===== src/rtl/bldc_commute_ctrl.sv =====
// Six-step hall-commutated BLDC gate sequencer: hall synchronizer, high-side PWM,
// dead-time insertion on every sector/direction change and a latched fault shutdown.
module bldc_commute_ctrl #(
  parameter int PWM_BITS    = 10,
  parameter int DEAD_CYCLES = 25
) (
  input  logic                clk,
  input  logic                reset,
  input  logic                enable,
  input  logic                dir,
  input  logic [PWM_BITS-1:0] duty,
  input  logic                SA_in,
  input  logic                SB_in,
  input  logic                SC_in,
  input  logic                hall_fault,
  input  logic                clear_fault,
  output logic                AH,
  output logic                AL,
  output logic                BH,
  output logic                BL,
  output logic                CH,
  output logic                CL,
  output logic [1:0]          state,
  output logic                fault_latched
);
  localparam logic [1:0] S_IDLE  = 2'd0;
  localparam logic [1:0] S_DEAD  = 2'd1;
  localparam logic [1:0] S_RUN   = 2'd2;
  localparam logic [1:0] S_FAULT = 2'd3;
  localparam logic [PWM_BITS-1:0] PCNT_LAST = {{(PWM_BITS-1){1'b1}}, 1'b0};
  localparam int DW = (DEAD_CYCLES > 1) ? $clog2(DEAD_CYCLES) : 1;
  localparam logic [DW-1:0] DCNT_LAST = DW'(DEAD_CYCLES - 1);

  logic [2:0]          sync1_q, hs_q;
  logic [PWM_BITS-1:0] pcnt_q, duty_q;
  logic [1:0]          state_q, state_d;
  logic [DW-1:0]       dcnt_q, dcnt_d;
  logic [3:0]          applied_q, applied_d, prev_q;
  logic [5:0]          gates_q, gates_d;
  logic [2:0]          tbl_hi, tbl_lo, hi_oh, lo_oh;
  logic [3:0]          cur_dh;
  logic                hs_valid, pwm_on, run_d;

  assign cur_dh   = {dir, hs_q};
  assign hs_valid = (hs_q != 3'b000) && (hs_q != 3'b111);
  assign pwm_on   = (pcnt_q < duty_q);

  always_ff @(posedge clk) begin
    if (reset) begin
      sync1_q <= '0;
      hs_q    <= '0;
      pcnt_q  <= '0;
      duty_q  <= '0;
    end else begin
      sync1_q <= {SA_in, SB_in, SC_in};
      hs_q    <= sync1_q;
      pcnt_q  <= (pcnt_q == PCNT_LAST) ? '0 : pcnt_q + 1'b1;
      if (pcnt_q == '0) duty_q <= duty;
    end
  end

  always_ff @(posedge clk) begin
    if (reset) begin
      state_q   <= S_IDLE;
      dcnt_q    <= '0;
      applied_q <= '0;
      prev_q    <= '0;
      gates_q   <= '0;
    end else begin
      state_q   <= state_d;
      dcnt_q    <= dcnt_d;
      applied_q <= applied_d;
      prev_q    <= cur_dh;
      gates_q   <= gates_d;
    end
  end

  // Priority: fault > disable > sector/direction change.
  always_comb begin
    state_d   = state_q;
    dcnt_d    = dcnt_q;
    applied_d = applied_q;
    if (state_q == S_FAULT) begin
      if (clear_fault && hall_fault && !enable) state_d = S_IDLE;
    end else if (!hall_fault || ((state_q != S_IDLE) && !hs_valid)) begin
      state_d = S_FAULT;
    end else if (!enable) begin
      state_d = S_IDLE;
    end else begin
      case (state_q)
        S_IDLE: if (hs_valid) begin
          state_d = S_DEAD;
          dcnt_d  = '0;
        end
        S_DEAD: begin
          if (cur_dh != prev_q) begin
            dcnt_d = '0;
          end else if (dcnt_q == DCNT_LAST) begin
            state_d   = S_RUN;
            applied_d = cur_dh;
          end else begin
            dcnt_d = dcnt_q + 1'b1;
          end
        end
        S_RUN: if (cur_dh != applied_q) begin
          state_d = S_DEAD;
          dcnt_d  = '0;
        end
        default: ;
      endcase
    end
  end

  // Forward commutation table as one-hot {A,B,C}; reverse swaps high and low.
  always_comb begin
    tbl_hi = 3'b000;
    tbl_lo = 3'b000;
    case (applied_d[2:0])
      3'b100: begin tbl_hi = 3'b100; tbl_lo = 3'b001; end
      3'b110: begin tbl_hi = 3'b010; tbl_lo = 3'b001; end
      3'b010: begin tbl_hi = 3'b010; tbl_lo = 3'b100; end
      3'b011: begin tbl_hi = 3'b001; tbl_lo = 3'b100; end
      3'b001: begin tbl_hi = 3'b001; tbl_lo = 3'b010; end
      3'b101: begin tbl_hi = 3'b100; tbl_lo = 3'b010; end
      default: ;
    endcase
    hi_oh = applied_d[3] ? tbl_hi : tbl_lo;
    lo_oh = applied_d[3] ? tbl_lo : tbl_hi;
  end

  assign run_d = (state_d == S_RUN);

  for (genvar gi = 0; gi < 3; gi++) begin : g_phase
    assign gates_d[5-2*gi] = run_d & hi_oh[2-gi] & pwm_on;
    assign gates_d[4-2*gi] = run_d & lo_oh[2-gi];
  end

  assign {AH, AL, BH, BL, CH, CL} = gates_q;
  assign state         = state_q;
  assign fault_latched = (state_q == S_FAULT);
endmodule


===== config.mk =====
export PLATFORM = ihp-sg13g2
export DESIGN_NAME = bldc_commute_ctrl
export DESIGN_NICKNAME = d
export VERILOG_FILES = /design/src/rtl/bldc_commute_ctrl.sv
export SDC_FILE = /design/constraint.sdc
export NUM_CORES = 1
export LEC_CHECK = 0
export BUFFER_PORTS_ARGS = -buffer_cell sg13g2_buf_1
export CAP_MARGIN = 20
export CORE_ASPECT_RATIO = 1.1
export CORE_MARGIN = 20
export CORE_UTILIZATION = 25
export DETAILED_ROUTE_END_ITERATION = 10
export GPL_TIMING_DRIVEN = 1
export PLACE_DENSITY = 0.47
export REMOVE_ABC_BUFFERS = 1
export SLEW_MARGIN = 20
export SYNTH_ARGS = -nofsm -noshare
export SYNTH_HDL_FRONTEND = slang
export SYNTH_SLANG_ARGS = --single-unit

===== constraint.sdc =====
create_clock -name clk -period 1.78 [get_ports clk]
set_input_delay 0.089 -clock clk [delete_from_list [all_inputs] [get_ports clk]]
set_output_delay 0.089 -clock clk [all_outputs]
set_load 0.1 [all_outputs]

==> results of run 1 <==
[worst min path at each step]
stage	cells after the start	to	startpoint	slack, ns
after global routing	2	sync1_q[0]$_SDFF_PP0_	SC_in	0.05
final	2	sync1_q[1]$_SDFF_PP0_	SB_in	0.06
after global placement	2	sync1_q[0]$_SDFF_PP0_	SC_in	0.24
after CTS	2	sync1_q[0]$_SDFF_PP0_	SC_in	0.04
after detailed placement	2	sync1_q[0]$_SDFF_PP0_	SC_in	0.24
after floorplan	1	applied_q[0]$_SDFF_PP0_	reset	0.14
[synthesized netlist by cell type, types with 11 or more instances]
library cell and number:
mux2_1 11, xor2_1 11, o21ai_1 16, nand2b_1 13, nor3_1 12, and2_1 13, nor2b_1 16, dfrbpq_1 47
a21oi_1 15, nor2_1 36, nand2_1 32, inv_1 15
[registers in the layout, summed over array words and instances (netlist names)]
signal	flops
applied_q	4
hs_q	3
state	2
gates_q	6
duty_q	10
sync1_q	3
pcnt_q	10
prev_q	4
dcnt_q	5
[per-stage QoR]
| stage | instance area, um^2 | instances | utilization [%] | hold WS, ns | setup WS (ns) |
|---|---|---|---|---|---|
| after floorplan | 4970 | 335 | - | 0.142 | 0.324 |
| after global placement | 5270 | 377 | 28.7 | 0.239 | 0.235 |
| after detailed placement | 5270 | 377 | 28.7 | 0.240 | 0.210 |
| after CTS | 5490 | 387 | 29.9 | 0.0426 | 0.194 |
| after global routing | 5490 | 387 | 29.9 | 0.0491 | 0.0832 |
| final | 5490 | 387 | 29.9 | 0.0589 | 0.240 |
[logic make-up after synthesis]
family,after synthesis,share of synthesized area (%)
multiplexers,11,4.16
AO/OA/AOI/OAI,44,9.61
XOR/XNOR,16,4.84
other,1,0.151
flip-flops,47,48.0
buffers and inverters,28,5.11
AND/OR/NAND/NOR,155,28.1
[cell type report]
cell class	count	share of cell area (%)
flip-flops and latches	47	41.9
clock buffers	9	3.87
inverters	15	1.49
tie cells	47	6.21
multi-input cells	226	40.8
repair buffers	42	5.58
clock inverters	1	0.0991
[where the power goes]
part	internal, mW	switching (mW)	total (mW)
logic	0.0886	0.114	0.203
clock network	0.373	0.270	0.644
registers	1.48	0.0229	1.50
[routing by layer]
layer   share of wire (%)  vias up  global-route usage (%)  routed length, um
Metal1                  -     1196                       -                  -
Metal5               0.21        -                       0                 17
Metal2                 57      908                    9.87               4630
Metal4                1.2        4                  0.0428                 98
Metal3                 41       28                    5.54               3340
==> flow_metrics.py, run 1 <==
metrics = {
    "status": {
        "status": "finished, final reports clean",
    },
    "yosys": {
        "syn_area_mm2": 0.00480,
        "synthFlopType": "dfrbpq_1",
        "synth_largest_area_cell": "dfrbpq_1",
        "synth.top_cell.area_share_pct": 48.0,
        "ys_warn_count": 1,
        "ys_ff_latch": 47,
        "synth-seq-area-share_pct": 48.0,
        "yosys-top-cells-area": "dfrbpq_1, nor2_1, nand2_1",
        "ys_types": 31,
        "synth_cells": 302,
        "syn_area_per_cell_um2": 15.9,
    },
    "detailed_routing": {
        "avgViaCountPerCell": 5.52,
        "drc_errors": 0,
        "dr_total_vias": 2136,
        "drtIter0Drc": 91,
        "drt-total-wl_mm": 8.09,
        "dr.pass1.iters": 4,
        "final_antenna_net_count": 0,
        "routedWlPerCell_um": 20.9,
    },
    "global_route": {
        "overflow": 0,
        "grt_use_total_pct": 3.75,
        "grt_pass1_vias": 2164,
        "grt_pass1_wl_mm": 13.1,
        "grt_max_degree": 9,
        "antenna_found_initial": 0,
    },
    "clock_network": {
        "tritoncts": "built",
        "cts_buffer_depth": 2,
        "clkSinkCount": 47,
        "root_buffer": "buf_8",
        "cts_hold_buf": 0,
        "post_cts_resized": 0,
        "clkLatencyLatePin_ns": 0.18,
        "cts_made_buffers": 9,
        "clkTransAtPathRegs_ns": 0.03,
        "htreeDepth": 3,
        "postCtsSetupBuffers": 0,
    },
    "critical_path": {
        "crit_chain": "buf_1 -> xor2_1 -> nor3_1 -> nand2_1 -> nand2_1 -> nand4_1 -> buf_1 -> nor3_1",
        "cp_max_fo": 8,
        "cp.arrival_ns": 1.58,
        "reg2reg_to": "gates_q[4]$_SDFF_PP0_",
        "required_ns": 1.82,
        "end_kind": "flip-flop",
        "path_buf_inv": 2,
        "cp-start-kind": "flip-flop",
        "reg2reg_setup_slack_ns": 0.24,
        "r2r_cells": 8,
        "startpoint": "hs_q[2]$_SDFF_PP0_",
        "crit_family": "simple AND/OR/NAND/NOR gates",
        "critical_path_class": "flip-flop to flip-flop",
        "r2r_start": "hs_q[2]$_SDFF_PP0_",
        "cpMaxStageDelayCell": "nand4_1",
        "cp_num_cells": 8,
        "endpoint": "gates_q[4]$_SDFF_PP0_",
        "slowest_delay_ns": 0.28,
    },
    "timing": {
        "rsz0062_at_grt": "no",
        "period_share_pct": 86.5,
        "max_freq_mhz": 650,
        "slew_violations": 0,
        "drv_fanout": 0,
        "finalSetupTns_ns": 0,
        "max_slew_margin_pct": 82.8,
        "hold_viol": 0,
        "setup_violations": 0,
        "finalCriticalPeriod_ns": 1.54,
        "worst_pin_slew_ns": 0.432,
        "finClkSkew_ns": 0.00284,
    },
    "final_layout": {
        "diodes": 0,
        "layout_common_cells": "dfrbpq_1, tiehi, buf_1",
        "syn_to_final_growth_pct": 14.5,
        "seq_area_mm2": 0.00230,
        "fillers": 1269,
        "multi_input_area_mm2": 0.00224,
        "drive_gt1_share_pct": 3.10,
        "nets": 407,
    },
    "place": {
        "dp_hpwl_mm": 6.36,
        "port_buffers": 27,
        "gp_congestion": 0.479,
    },
    "power": {
        "total_power_mw": 2.34,
        "ir_drop_v": 0.00283,
        "power.density_mw_per_mm2": 427,
        "p_leak_nw": 817,
    },
    "run": {
        "drv_cap": 0,
    },
    "floorplan": {
        "ios": 28,
        "die_height_um": 185,
        "die_x_um": 172,
        "rows": 37,
        "die_area_mm2": 0.0319,
        "taps": 0,
        "initial_core_util_pct": 26.1,
        "core_mm2": 0.0184,
    },
    "min_path": {
        "min_path_type": "primary input to flip-flop",
    },
}
Power figures use the tool's default switching activity.
==> run 2: changes to the inputs <==
--- a/config.mk
+++ b/config.mk
@@ -5,6 +5,7 @@
 export SDC_FILE = /design/constraint.sdc
 export NUM_CORES = 1
 export LEC_CHECK = 0
+export ABC_AREA = 1
 export BUFFER_PORTS_ARGS = -buffer_cell sg13g2_buf_1
 export CAP_MARGIN = 20
 export CORE_ASPECT_RATIO = 1.1
@@ -12,9 +13,9 @@
 export CORE_UTILIZATION = 25
 export DETAILED_ROUTE_END_ITERATION = 10
 export GPL_TIMING_DRIVEN = 1
-export PLACE_DENSITY = 0.47
+export PLACE_DENSITY = 0.48
 export REMOVE_ABC_BUFFERS = 1
-export SLEW_MARGIN = 20
+export SLEW_MARGIN = 10
 export SYNTH_ARGS = -nofsm -noshare
 export SYNTH_HDL_FRONTEND = slang
 export SYNTH_SLANG_ARGS = --single-unit
==> flow_metrics.py, run 2 <==
metrics = {
    "final_layout": {
        "diodes": 0,
        "seq_area_mm2": 0.00230,
        "drive_gt1_share_pct": 3.97,
        "fillers": 1204,
        "nets": 423,
        "finalInstanceArea_mm2": 0.00517,
        "layout_common_cells": "nand2_1, nor2_1, dfrbpq_1, tiehi, inv_1",
        "finalNonFillerCells": 403,
        "top_regs": "duty_q x10, pcnt_q x10, gates_q x6",
        "syn_to_final_growth_pct": 16.1,
        "multi_input_area_mm2": 0.00183,
        "layout_commonest_cell": "nand2_1",
    },
    "clock_network": {
        "postCtsSetupBuffers": 0,
        "cts_made_buffers": 9,
        "clkLatencyLatePin_ns": 0.23,
        "post_cts_resized": 0,
        "clkTransAtPathRegs_ns": 0.05,
        "clkSinkCount": 47,
        "cts_hold_buf": 3,
        "tritoncts": "built",
        "root_buffer": "buf_4",
        "cts_buffer_depth": 2,
        "htreeDepth": 3,
    },
    "place": {
        "port_buffers": 27,
        "gp_congestion": 0.485,
        "dp_slack_ns": 0.246,
        "dpl.cell_count": 390,
        "placed_cell_area_mm2": 0.00498,
        "dp_hpwl_mm": 6.04,
    },
    "detailed_routing": {
        "drt-total-wl_mm": 7.46,
        "final_antenna_net_count": 0,
        "dr_total_vias": 2028,
        "routedWlPerCell_um": 18.5,
        "drc_errors": 0,
        "dr.pass1.iters": 4,
        "drtIter0Drc": 84,
        "avgViaCountPerCell": 5.03,
    },
    "power": {
        "sequentialPowerShare_pct": 71.2,
        "power_frac_comb_pct": 9.2,
        "clockPowerShare_pct": 19.6,
        "intPower_mw": 1.72,
        "sw_frac_of_total_pct": 17.9,
        "p_sw_mw": 0.376,
        "power.density_mw_per_mm2": 407,
        "total_power_mw": 2.10,
        "ir_drop_v": 0.00492,
        "p_leak_nw": 760,
    },
    "global_route": {
        "grt_pass1_vias": 2019,
        "antenna_found_initial": 0,
        "grt_use_total_pct": 3.62,
        "overflow": 0,
        "grt_pass1_wl_mm": 12.1,
        "grt_max_degree": 9,
    },
    "timing": {
        "period_share_pct": 86.2,
        "rsz0062_at_grt": "no",
        "drv_fanout": 0,
        "worst_pin_slew_ns": 0.431,
        "max_freq_mhz": 652,
        "setup_violations": 0,
        "finalSetupTns_ns": 0,
        "slew_violations": 0,
        "finalCriticalPeriod_ns": 1.53,
        "max_slew_margin_pct": 82.8,
        "finClkSkew_ns": 0.00547,
        "hold_viol": 0,
        "worst_slack_ns": 0.246,
    },
    "critical_path": {
        "slowest_delay_ns": 0.25,
        "r2r_start": "hs_q[0]$_SDFF_PP0_",
        "crit_chain": "xnor2_1 -> nand2_1 -> nor2_2 -> nand3_1 -> nor2_2 -> inv_4 -> nand2b_2 -> nand3_1 -> nor2_1 -> nor2_1 -> nor2_1",
        "path_common_cell": "nor2_1",
        "required_ns": 1.88,
        "critical_path_class": "flip-flop to flip-flop",
        "startpoint": "hs_q[0]$_SDFF_PP0_",
        "crit_family": "simple AND/OR/NAND/NOR gates",
        "cp_max_fo": 8,
        "cpMaxStageDelayCell": "dfrbpq_1",
        "path_buf_inv": 1,
        "end_kind": "flip-flop",
        "cp-start-kind": "flip-flop",
        "cp.arrival_ns": 1.64,
    },
    "min_path": {
        "min_path_type": "primary input to flip-flop",
        "hold_start": "duty[3]",
    },
    "yosys": {
        "synthFlopType": "dfrbpq_1",
        "ys_ff_latch": 47,
        "syn_area_mm2": 0.00445,
        "ys_top_cells_by_count": "nand2_1, nor2_1, dfrbpq_1",
        "ys_types": 25,
        "synth_largest_area_cell": "dfrbpq_1",
        "syn_area_per_cell_um2": 14.1,
        "synth-seq-area-share_pct": 51.7,
        "yosysMostFrequentCell": "nand2_1",
        "synth.top_cell.area_share_pct": 51.7,
        "ys_warn_count": 1,
        "synth_cells": 316,
        "yosys-top-cells-area": "dfrbpq_1, nand2_1, nor2_1",
    },
    "floorplan": {
        "core_mm2": 0.0172,
        "taps": 0,
        "initial_core_util_pct": 25.8,
        "ios": 28,
        "die_x_um": 167,
        "rows": 36,
        "die_height_um": 180,
        "die_area_mm2": 0.0301,
    },
    "status": {
        "status": "finished, final reports clean",
    },
    "run": {
        "drv_cap": 0,
    },
}
## run 2: tightest hold or removal path: stages
cell and delay, ns:
buf_1 0.05, o21ai_1 0.09, a21oi_1 0.03
## run 2: layout make-up
class / instances / area share, %
multi-input cells: 216 / 35.5
clock buffers: 9 / 2.53
inverters: 46 / 4.99
tie cells: 47 / 6.60
repair buffers: 37 / 5.73
flip-flops and latches: 47 / 44.6
clock inverters: 1 / 0.105
## run 2: metal layers
layer   track usage (%)  vias to the layer above  wire length, um
Metal1                -                     1155                -
Metal2             9.44                      835             4170
Metal3             5.54                       38             3140
Metal4           0.0154                        0              146
Metal5                0                        -                0
## run 2: cell families after synthesis
| logic type | share of synthesized area [%] |
|---|---|
| AOI/OAI and AO/OA | 8.76 |
| DFF | 51.7 |
| xor gates and xnor gates | 2.94 |
| and+or+nand+nor | 29.5 |
| buffers and inverters | 6.93 |
| other | 0.163 |
## run 2: worst paths after layout
check	depth (start not counted)	endpoint	slack [ns]
max reg2reg	11	gates_q[3]$_SDFF_PP0_	0.25
max	11	gates_q[3]$_SDFF_PP0_	0.25
min reg2reg	1	hs_q[2]$_SDFF_PP0_	0.27
min	3	duty_q[3]$_SDFFE_PP0P_	0.05
## run 2: power by group through the flow
stage / Sequential [mW] / Combinational [mW] / Clock [mW]
2_1_floorplan: 1.53 / 0.117 / 0
3_3_place_gp: 1.51 / 0.189 / 0
3_5_place_dp: 1.51 / 0.191 / 0
4_1_cts: 1.50 / 0.196 / 0.443
5_1_grt: 1.50 / 0.221 / 0.480
6_report: 1.50 / 0.193 / 0.413
## run 2: metrics by stage
stage | hold slack (ns) | util, %
floorplan | 0.142 | -
global placement | 0.240 | 28.9
detailed placement | 0.243 | 28.9
CTS | 0.0366 | 30.0
global route | 0.0250 | 30.0
finish | 0.0548 | 30.0
